**src/rtl/spi_xfer_responder.sv**
```systemverilog
// SPI mode-0 master driven by a 4-phase enable/pready handshake; one DATA_W-bit word per request.
// pready rises CLK_DIV*(2*DATA_W+2) cycles after the start edge and is held until spi_enable drops.
module spi_xfer_responder #(
  parameter int DATA_W  = 8,
  parameter int CLK_DIV = 2
) (
  input  logic              spi_clk,
  input  logic              preset,
  input  logic              spi_enable,
  input  logic [DATA_W-1:0] tx_data,
  output logic              pready,
  output logic [DATA_W-1:0] rx_data,
  output logic              busy,
  output logic              sclk,
  output logic              ss_n,
  output logic              mosi,
  input  logic              miso
);

  typedef enum logic [2:0] {
    IDLE  = 3'd0,
    LEAD  = 3'd1,
    SHIFT = 3'd2,
    TRAIL = 3'd3,
    ACK   = 3'd4
  } state_t;

  localparam logic [7:0] DIV_LAST = 8'(CLK_DIV - 1);
  localparam logic [5:0] BIT_LAST = 6'(DATA_W - 1);

  state_t            state_q, state_d;
  logic [7:0]        div_q, div_d;
  logic [5:0]        bit_cnt_q, bit_cnt_d;
  logic [DATA_W-1:0] tx_q, tx_d;
  logic [DATA_W-1:0] rx_q, rx_d;
  logic [DATA_W-1:0] rx_data_q, rx_data_d;
  logic              pready_q, pready_d;
  logic              busy_q, busy_d;
  logic              sclk_q, sclk_d;
  logic              ss_n_q, ss_n_d;
  logic              mosi_q, mosi_d;

  logic              div_done;

  assign div_done = (div_q == DIV_LAST);

  always_ff @(posedge spi_clk) begin
    if (preset) begin
      state_q   <= IDLE;
      div_q     <= '0;
      bit_cnt_q <= '0;
      tx_q      <= '0;
      rx_q      <= '0;
      rx_data_q <= '0;
      pready_q  <= 1'b0;
      busy_q    <= 1'b0;
      sclk_q    <= 1'b0;
      ss_n_q    <= 1'b1;
      mosi_q    <= 1'b0;
    end else begin
      state_q   <= state_d;
      div_q     <= div_d;
      bit_cnt_q <= bit_cnt_d;
      tx_q      <= tx_d;
      rx_q      <= rx_d;
      rx_data_q <= rx_data_d;
      pready_q  <= pready_d;
      busy_q    <= busy_d;
      sclk_q    <= sclk_d;
      ss_n_q    <= ss_n_d;
      mosi_q    <= mosi_d;
    end
  end

  always_comb begin
    state_d   = state_q;
    div_d     = div_q;
    bit_cnt_d = bit_cnt_q;
    tx_d      = tx_q;
    rx_d      = rx_q;
    rx_data_d = rx_data_q;
    pready_d  = pready_q;
    sclk_d    = sclk_q;
    ss_n_d    = ss_n_q;
    mosi_d    = mosi_q;

    case (state_q)
      IDLE: begin
        sclk_d = 1'b0;
        ss_n_d = 1'b1;
        mosi_d = 1'b0;
        if (spi_enable && !pready_q) begin
          tx_d      = tx_data;
          rx_d      = '0;
          div_d     = '0;
          bit_cnt_d = '0;
          ss_n_d    = 1'b0;
          mosi_d    = tx_data[DATA_W-1];
          state_d   = LEAD;
        end
      end

      LEAD: begin
        if (div_done) begin
          div_d   = '0;
          state_d = SHIFT;
        end else begin
          div_d = div_q + 8'd1;
        end
      end

      SHIFT: begin
        if (div_done) begin
          div_d  = '0;
          sclk_d = ~sclk_q;
          if (!sclk_q) begin
            // Rising sclk: capture the slave's bit.
            rx_d = {rx_q[DATA_W-2:0], miso};
          end else begin
            // Falling sclk: advance to the next outgoing bit.
            tx_d      = {tx_q[DATA_W-2:0], 1'b0};
            mosi_d    = tx_q[DATA_W-2];
            bit_cnt_d = bit_cnt_q + 6'd1;
            if (bit_cnt_q == BIT_LAST) begin
              state_d = TRAIL;
            end
          end
        end else begin
          div_d = div_q + 8'd1;
        end
      end

      TRAIL: begin
        if (div_done) begin
          div_d     = '0;
          ss_n_d    = 1'b1;
          rx_data_d = rx_q;
          pready_d  = 1'b1;
          mosi_d    = 1'b0;
          state_d   = ACK;
        end else begin
          div_d = div_q + 8'd1;
        end
      end

      ACK: begin
        mosi_d = 1'b0;
        if (!spi_enable) begin
          pready_d = 1'b0;
          state_d  = IDLE;
        end
      end

      default: begin
        state_d  = IDLE;
        pready_d = 1'b0;
        sclk_d   = 1'b0;
        ss_n_d   = 1'b1;
        mosi_d   = 1'b0;
      end
    endcase

    busy_d = (state_d != IDLE);
  end

  assign pready  = pready_q;
  assign rx_data = rx_data_q;
  assign busy    = busy_q;
  assign sclk    = sclk_q;
  assign ss_n    = ss_n_q;
  assign mosi    = mosi_q;

endmodule
```
**config.mk**
```make
export PLATFORM = asap7
export DESIGN_NAME = spi_xfer_responder
export DESIGN_NICKNAME = d
export VERILOG_FILES = /design/src/rtl/spi_xfer_responder.sv
export SDC_FILE = /design/constraint.sdc
export NUM_CORES = 1
export LEC_CHECK = 0
export ABC_CLOCK_PERIOD_IN_PS = 310
export BUFFER_PORTS_ARGS = -buffer_cell BUFx2_ASAP7_75t_R
export CAP_MARGIN = 25
export CORE_UTILIZATION = 58
export CORNER = TC
export CTS_CLUSTER_SIZE = 12
export DETAILED_ROUTE_END_ITERATION = 12
export GPL_TIMING_DRIVEN = 1
export HOLD_SLACK_MARGIN = 3.0
export PLACE_DENSITY_LB_ADDON = 0.15
export SYNTH_ARGS = -nofsm -noshare
export SYNTH_HDL_FRONTEND = slang
export SYNTH_SLANG_ARGS = --single-unit
```
**constraint.sdc**
```tcl
# times in ps, capacitances in fF
create_clock -name spi_clk -period 310 [get_ports spi_clk]
set_input_delay 31 -clock spi_clk [delete_from_list [all_inputs] [get_ports spi_clk]]
set_output_delay 31 -clock spi_clk [all_outputs]
set_load 0.5 [all_outputs]
```
==> impl_metrics.tcl, run 1 <==
set metrics [dict create \
    multi_input_area_sq_um 15.28 \
    holdCritPathClass "input port to register" \
    gp_congestion 0.5154 \
    synthTopCellsByArea "DFFHQNx1 42%, OA211x2 6.4%, NAND2x1 6.2%" \
    synth.largest_area_cell "DFFHQNx1" \
    clock_skew_ps 4.896 \
    grt_start_max_net_pins 18 \
    track_usage_pct 7.774 \
    outcome "finished, final reports clean" \
    design.core.area_sq_um 51.18 \
    finalCriticalPeriod_ps 284.7 \
    dr.pass1.iters 3 \
    fillCellCount 268 \
    cts-root-buf "BUFx2" \
    async_flop_share_pct 0 \
    clockPowerShare_pct 31.4 \
    p_seq_share_pct 56.2 \
    cts_hold_buf 9 \
    numCtsBuffers 5 \
    rows 26 \
    drive_gt1_share_pct 34.70 \
    power_frac_comb_pct 12.4 \
    yosysWarnings 1 \
    finalMaxSlewViolations 0 \
    drt_iter0_markers 74 \
    regArea_sq_um 13.12 \
    die_x_um 9.319 \
    ioPinCount 25 \
    ir_worst_vdd_uv 2119 \
    synth_top_area_share_pct 42.23 \
    first_global_vias 2009 \
    grt_first_pass_wirelength_um 890 \
    ys_ff_latch 45 \
    cts_max_level 2 \
    tightestPinTransition_ps 104.9 \
    die-area_sq_um 86.84 \
    endpoint_kind "register" \
    fin_tns_setup_ps 0 \
    nets 279 \
    power.density_cell_area_mw_per_mm2 9108 \
    wl_m2_um 225 \
    fmax_ghz 3.513 \
    dp_hpwl_um 374.9 \
    netlist_instances 231 \
    area_growth_pct 13.51 \
    worstPathArrival_ps 324 \
    insertion_delay_ps 55 \
    switching_power_mw 0.08002 \
    clock-sinks 45 \
    syn_area_per_cell_sq_um 0.1345 \
    route.detailed.drc 0 \
    leakage_nw 32.00 \
    yosysSeqAreaShare_pct 42.23 \
    post-route-util_pct 68.92 \
    drv.max_cap_violation_count 0 \
    wl_um 509 \
    vias 2106 \
    p_sw_share_pct 24.91 \
    start_kind "register" \
    synth.distinct_cells 31 \
    placement.io_buffers 24 \
    insertedDiodeCount 0 \
    m3_length_um 234 \
    syn_nets 243 \
    wl_m4_um 36 \
    period_share_pct 91.83 \
    grt_overflow_total 0 \
    path_clk_slew_ps 40 \
    vias_per_cell 6.581 \
    die_h_um 9.319 \
    synth-main-ff-cell "DFFHQNx1" \
    slew_headroom_pct 67.23 \
    syn_area_sq_um 31.07 \
    initial_core_util_pct 60.71 \
    cts_resized 0 \
    p_int_mw 0.2412 \
    post-cts-setup-buffer-count 0 \
    routedWlPerCell_um 1.591 \
    cts_tree "done" \
    crit_type "register to register" \
    rsz0062_at_grt "no" \
    crit_fanout 8 \
    ant_nets 0 \
    cp.required_ps 350 \
    setup_viol 0 \
    hold_violations 0 \
    cts_buffer_depth 2 \
]
==> kinds of logic (layout without fill, tap and decap cells) <==
| logic type | Yosys count | count (layout) | share of synthesized area (%) |
|---|---|---|---|
| xor gates and xnor gates | 3 | 3 | 1.549 |
| buffers and inverters | 43 | 80 | 8.588 |
| AOI/OAI and AO/OA | 59 | 59 | 23.23 |
| DFF | 45 | 45 | 42.23 |
| and+or+nand+nor | 81 | 81 | 24.40 |
==> metal layers <==
layer  track usage [%]  share of wire (%)  vias to the layer above
M1                   -                  -                      877
M2               18.38                 44                     1125
M3               14.77                 46                       86
M4               2.579                7.1                       18
M5               2.252                2.4                        0
M6                   0                  0                        0
M7                   0                  0                        -
==> state kept, by name (all words and copies together) (netlist names) <==
name,flops
tx_q,7
ss_n,1
sclk,1
state_q,3
div_q,8
mosi,1
busy,1
bit_cnt_q,6
rx_data,8
pready,1
rx_q,8
==> metrics by stage <==
step	instances	area, sq um	power [mW]	setup WS [ps]	hold WS, ps
after floorplan	231	31.07	0.2195	30.08	35.59
after global placement	303	33.77	0.2260	34.68	53.50
after detailed placement	303	33.77	0.2262	33.56	53.58
after CTS	320	35.27	0.3221	28.81	8.133
after global routing	320	35.27	0.3291	20.39	6.098
final	320	35.27	0.3212	25.34	9.195
==> worst max-delay path: stages, from the launching register on <==
cell and delay [ps]:
DFFHQNx1 85, NAND2x1 28, OR5x1 54, OR3x1 37, OR2x2 42, OAI22x1 20
==> cell type report <==
cell class,count,share of cell area (%)
flip-flops and latches,45,37.21
multi-input cells,143,43.32
well taps,52,4.299
clock buffers,8,2.398
inverters,30,3.721
repair buffers,42,9.053
==> cells in the final DEF, fill, tap and decap left out, types with 8 or more instances in the layout <==
cell,netlist,routed
BUFx3,0,9
NAND2x1,22,22
OR3x1,11,11
OA211x2,17,17
OR2x2,9,9
BUFx2,8,39
AND3x1,10,10
DFFHQNx1,45,45
INVx1,30,30
NOR2x1,12,12
OAI22x1,8,8
==> worst paths after layout <==
path | start | to | slack [ps] | cells after the start
setup / recovery | state_q[2]$_SDFF_PP0_ | rx_q[3]$_SDFFE_PP0P_ | 25 | 5
hold / removal | tx_data[0] | tx_q[0]$_SDFFE_PP0P_ | 9 | 3
setup reg to reg | state_q[2]$_SDFF_PP0_ | rx_q[3]$_SDFFE_PP0P_ | 25 | 5
hold reg to reg | rx_q[7]$_SDFFE_PP0P_ | rx_q[7]$_SDFFE_PP0P_ | 55 | 1
==> cells in the mapped netlist (2+ instances only) <==
cell type / count
DFFHQNx1: 45
OA211x2: 17
XOR2x2: 2
BUFx2: 8
AOI21x1: 5
INVx1: 30
AND4x1: 3
BUFx6f: 2
OR2x2: 9
AND2x2: 5
OAI22x1: 8
AO221x1: 6
NOR2x1: 12
AO21x1: 7
AO32x1: 2
AND3x1: 10
OAI21x1: 7
NAND2x1: 22
OA21x2: 5
OR3x1: 11
OR5x1: 5
==> power groups by stage <==
stage	Clock [mW]	Combinational (mW)	Sequential [mW]
detailed placement	0	0.0377	0.189
CTS	0.102	0.0397	0.181
global route	0.106	0.0419	0.181
finish	0.101	0.0397	0.181
global placement	0	0.0374	0.189
floorplan	0	0.0319	0.188
Note: power is estimated with default switching activity, not from simulation.
==> run 2: changes to the inputs <==
- ABC_CLOCK_PERIOD_IN_PS: 310 -> 260
- CORE_UTILIZATION: 58 -> 53
- CTS_BUF_LIST: default -> BUFx16f_ASAP7_75t_R
- clock period: 310 -> 260 ps (I/O delays scaled with it)
==> run 2 against run 1 <==
  * The run now ends with setup timing unresolved
  * Register-to-register slack worse by 28 ps
  * Global-route usage up 0.24 points
  * Routed wire length up 19%
  * Design area up 11%
  * Final cell count up 7.5%
  * First-iteration DRC count down 34%
  * Critical path depth up 1
  * Largest power group is now clock
  * Combinational power up 43%
  * Non-clock buffer count up 19
  * Largest cell class unchanged
  * Critical endpoint is now rx_data[0]$_SDFFE_PP0P_
==> impl_metrics.tcl, run 2 (synthesis results as in run 1) <==
set metrics [dict create \
    outcome "complete, but fails checks" \
    violations "setup timing" \
    power.density_cell_area_mw_per_mm2 13460 \
    layout_common_cells "42 x DFFHQNx1, 32 x BUFx3, 30 x INVx1" \
    drv.max_cap_violation_count 0 \
    die_x_um 9.656 \
    hold_violations 0 \
    dp_hpwl_um 428 \
    initial_core_util_pct 53.98 \
    rsz0062_at_grt "yes" \
    design.core.area_sq_um 57.56 \
    crit_fanout 8 \
    crit_top_cell "AND4x1" \
    critical-path-slowest-cell "DFFHQNx1" \
    worstPathArrival_ps 298 \
    insertedDiodeCount 0 \
    first_global_vias 2128 \
    fmax_ghz 3.801 \
    die_h_um 9.656 \
    die-area_sq_um 93.24 \
    cts_hold_buf 0 \
    grt_start_max_net_pins 17 \
    vias 2307 \
    vias_per_cell 6.706 \
    timing.final.ws_setup_ps -3.079 \
    cp.required_ps 294 \
    ant_nets 0 \
    rows 28 \
    period_share_pct 101.2 \
    slew_headroom_pct 77.80 \
    crit_type "register to register" \
    crit_buf_inv 1 \
    track_usage_pct 8.015 \
    endpoint_kind "register" \
    dr.pass1.iters 3 \
    gp_congestion 0.5416 \
    finalMaxSlewViolations 0 \
    ir_worst_vdd_uv 4254 \
    final_common_cell "DFFHQNx1" \
    cts_max_level 2 \
    clock-sinks 45 \
    wl_um 608 \
    clock_skew_ps 3.004 \
    area_growth_pct 25.72 \
    path_clk_slew_ps 13 \
    drive_gt1_share_pct 41.32 \
    finalCriticalPeriod_ps 263.1 \
    grt_overflow_total 0 \
    start_kind "register" \
    nets 299 \
    critical_path.cell_chain "AND4x1, AND5x2, AND4x1, BUFx6f, NAND2x1, OA211x2" \
    holdCritPathClass "input port to register" \
    cts_tree "done" \
    route.detailed.drc 0 \
    numCtsBuffers 5 \
    setup_viol 5 \
    post-route-util_pct 67.86 \
    drt_iter0_markers 49 \
    cp_top_family "simple AND/OR/NAND/NOR gates" \
    routedWlPerCell_um 1.767 \
    placement.io_buffers 24 \
    insertion_delay_ps 41 \
    cts_buffer_depth 2 \
    slowest_delay_ps 59 \
    cts-root-buf "BUFx16f" \
    leakage_nw 39.78 \
    grt_first_pass_wirelength_um 934 \
    ioPinCount 25 \
    tightestPinTransition_ps 71.03 \
    whs_ps 4.665 \
]
[run 2: changes by cell type in the layout (fill, tap and decap cells not counted), moves of 2 or more]
cell      delta
DFFHQNx1     -3
BUFx2       -14
BUFx10       -2
BUFx16f      +6
NAND2x2      +2
NAND2x1      -2
BUFx3       +23
BUFx6f       +4
DFFHQNx2     +3
[run 2: worst paths after layout]
path / start / endpoint / slack, ps / depth (start not counted)
setup reg to reg: div_q[7]$_SDFFE_PP0P_ / rx_data[0]$_SDFFE_PP0P_ / -3 / 6
hold / removal: miso / rx_q[0]$_SDFFE_PP0P_ / 5 / 3
setup / recovery: div_q[7]$_SDFFE_PP0P_ / rx_data[0]$_SDFFE_PP0P_ / -3 / 6
hold reg to reg: rx_q[7]$_SDFFE_PP0P_ / rx_q[7]$_SDFFE_PP0P_ / 55 / 1
[run 2: worst min-delay path: cells and delay by family]
kind	cells	cell delay, ps
AO/OA/AOI/OAI	1	8
buffers and inverters	2	23
[run 2: final cells by class]
cell class                 instances  area, sq um
fill                             280        18.50
multi-input combinational        144        15.64
sequential                        45        13.17
timing repair buffer              61        5.205
clock buffer                       6        1.925
tap                               56        1.633
inverter                          30        1.312
clock inverter                     2       0.1750
[run 2: power breakdown]
group / switching, mW / internal, mW
logic: 0.0288 / 0.0281
registers: 0.00493 / 0.215
clock network: 0.0858 / 0.163
[run 2: per-layer routing]
metal / vias to the layer above / wire length, um / track usage [%]
M7: - / 0 / 0
M6: 0 / 0 / 0
M5: 0 / 12 / 1.750
M4: 17 / 50 / 2.630
M3: 110 / 289 / 15.85
M2: 1261 / 255 / 18.67
M1: 919 / - / -
[run 2: stage by stage]
stage | setup TNS, ps | std cells | total power, mW | setup slack [ps] | cell area, sq um
final | -5.909 | 344 | 0.5256 | -3.079 | 39.06
after global routing | -47.90 | 344 | 0.5350 | -5.365 | 39.06
after CTS | 0 | 335 | 0.5239 | 0.2324 | 38.02
after detailed placement | 0 | 327 | 0.2783 | 1.537 | 35.93
after global placement | -0.3769 | 327 | 0.2781 | -0.3769 | 35.93
after floorplan | -68.27 | 231 | 0.2623 | -10.98 | 31.14
[run 2: what timing repair did]
item / CTS / global route
setup buffers: 0 / 7
gates resized for setup: 0 / 6
endpoints found under the setup margin: 0 / 29
==> run 3: changes to the inputs <==
- ABC_CLOCK_PERIOD_IN_PS: 260 -> 320
- CORE_UTILIZATION: 53 -> 63
- clock period: 260 -> 320 ps (I/O delays scaled with it)
==> run 3 against run 2 <==
  * The flow now finishes without violations
  * Clock power down 21%
  * Register-to-register slack improved by 33 ps
  * Fmax decreased by 9.2%
  * Utilization increased by 7.6 points
  * Die area down 13%
  * Clock-buffer cell count did not move
  * Sequential share of layout area increased by 3.3 points
  * Routed wire length decreased by 19%
  * Hold slack better by 8.3 ps
  * Final cell count fell by 11%
  * Largest cell class unchanged
  * Largest power group unchanged
  * Highest routed layer unchanged
==> impl_metrics.tcl, run 3 (synthesis results as in run 1) <==
set metrics [dict create \
    setup_viol 0 \
    worstPathArrival_ps 311 \
    die-area_sq_um 81.40 \
    drv.max_cap_violation_count 0 \
    wl_m2_um 207 \
    drive_gt1_share_pct 31.64 \
    cts_buffer_depth 2 \
    ioPinCount 25 \
    grt_first_pass_wirelength_um 843 \
    cts_tree "done" \
    cts-root-buf "BUFx16f" \
    outcome "finished, final reports clean" \
    tightestPinTransition_ps 108.0 \
    power_mw 0.4113 \
    placement.io_buffers 24 \
    hold_violations 0 \
    rr_startpoint "state_q[0]$_SDFF_PP0_" \
    drt_iter0_markers 60 \
    fillCellCount 242 \
    r2r_end "rx_q[6]$_SDFFE_PP0P_" \
    path_clk_slew_ps 11 \
    post-route-util_pct 75.50 \
    clock_skew_ps 2.724 \
    p_int_mw 0.3214 \
    numCtsBuffers 5 \
    p_sw_share_pct 21.85 \
    nets 267 \
    finalCriticalPeriod_ps 289.8 \
    place_area_sq_um 33.45 \
    initial_core_util_pct 66.08 \
    wl_um 495 \
    holdCritPathClass "input port to register" \
    clock-sinks 45 \
    p_seq_share_pct 43.5 \
    post-cts-setup-buffer-count 0 \
    start_kind "register" \
    top_layer_used "M5" \
    fin_cells 306 \
    regArea_sq_um 13.12 \
    leakage_nw 33.02 \
    hold_path_end "rx_q[0]$_SDFFE_PP0P_" \
    grt_overflow_total 0 \
    layout_common_cells "45 x DFFHQNx1, 30 x INVx1, 24 x BUFx2" \
    clockPowerShare_pct 47.8 \
    rows 25 \
    gp_congestion 0.5090 \
    wl_m4_um 47 \
    fmax_ghz 3.451 \
    slew_headroom_pct 66.26 \
    dp_hpwl_um 364.4 \
    first_global_vias 1905 \
    design.core.area_sq_um 47.02 \
    cts_max_level 2 \
    vias_per_cell 6.814 \
    die_h_um 9.022 \
    die_x_um 9.022 \
    min_from "miso" \
    power_frac_comb_pct 8.7 \
    worstRegToRegCells 5 \
    crit_fanout 10 \
    switching_power_mw 0.08989 \
    insertedDiodeCount 0 \
    period_share_pct 90.55 \
    cts_hold_buf 0 \
    route.detailed.drc 0 \
    fin_area_sq_um 35.50 \
    holdPathStages 3 \
    ir_worst_vdd_uv 3979 \
    dp_cells 298 \
    power.density_cell_area_mw_per_mm2 11590 \
    area_growth_pct 14.27 \
    r2r_slack_ps 30 \
    multi_input_area_sq_um 15.28 \
    cts_resized 0 \
    dr.pass1.iters 4 \
    rsz0062_at_grt "no" \
    crit_type "register to register" \
    finalMaxSlewViolations 0 \
    vias 2085 \
    fin_tns_setup_ps 0 \
    routedWlPerCell_um 1.618 \
    track_usage_pct 8.127 \
    ant_nets 0 \
    m3_length_um 231 \
    final_common_cell "DFFHQNx1" \
    grt_start_max_net_pins 18 \
    insertion_delay_ps 41 \
    endpoint_kind "register" \
    cp.required_ps 342 \
]
## run 3: cell types whose count changed in the layout (fill, tap and decap cells not counted), moves of 2 or more
cell      change
BUFx3        -26
BUFx6f        -4
DFFHQNx1      +3
DFFHQNx2      -3
NAND2x1       +2
NAND2x2       -2
## run 3: worst max-delay path by stage
stage,slack [ps],startpoint,depth (start not counted),end
after global routing,21,state_q[0]$_SDFF_PP0_,5,rx_q[2]$_SDFFE_PP0P_
after CTS,32,state_q[0]$_SDFF_PP0_,5,rx_q[6]$_SDFFE_PP0P_
final,30,state_q[0]$_SDFF_PP0_,5,rx_q[6]$_SDFFE_PP0P_
after floorplan,40,div_q[5]$_SDFFE_PP0P_,8,rx_data[6]$_SDFFE_PP0P_
after global placement,30,state_q[0]$_SDFF_PP0_,5,busy$_SDFF_PP0_
after detailed placement,30,state_q[0]$_SDFF_PP0_,5,busy$_SDFF_PP0_
## run 3: through the flow
stage                     hold slack (ps)  worst slack, ps
after floorplan                     36.59            40.08
after global placement              54.90            29.66
after detailed placement            55.39            29.94
after CTS                           12.44            32.27
after global routing                14.60            20.88
final                               12.98            30.23
## run 3: cell type report
cell class,instances,area share [%]
multi-input combinational,143,43.04
sequential,45,36.96
timing repair buffer,30,6.407
clock buffer,6,5.421
tap,50,4.107
inverter,30,3.696
clock inverter,2,0.3696
## run 3: critical path: stages, from the launching register on
cell and delay [ps]:
DFFHQNx1 82, NAND2x1 34, OR5x1 54, OR3x1 37, OR2x2 42, OAI22x1 20
## run 3: power groups by stage
stage               Sequential [mW]  Combinational (mW)  Clock (mW)
floorplan                     0.182              0.0309           0
global placement              0.183              0.0353           0
detailed placement            0.183              0.0355           0
CTS                           0.179              0.0357       0.198
global route                  0.179              0.0377       0.203
finish                        0.179              0.0357       0.197
## run 3: routing by layer
metal | track usage, % | up-vias
M1 | - | 853
M2 | 19.51 | 1116
M3 | 15.21 | 101
M4 | 2.969 | 15
M5 | 2.017 | 0
M6 | 0 | 0
M7 | 0 | -
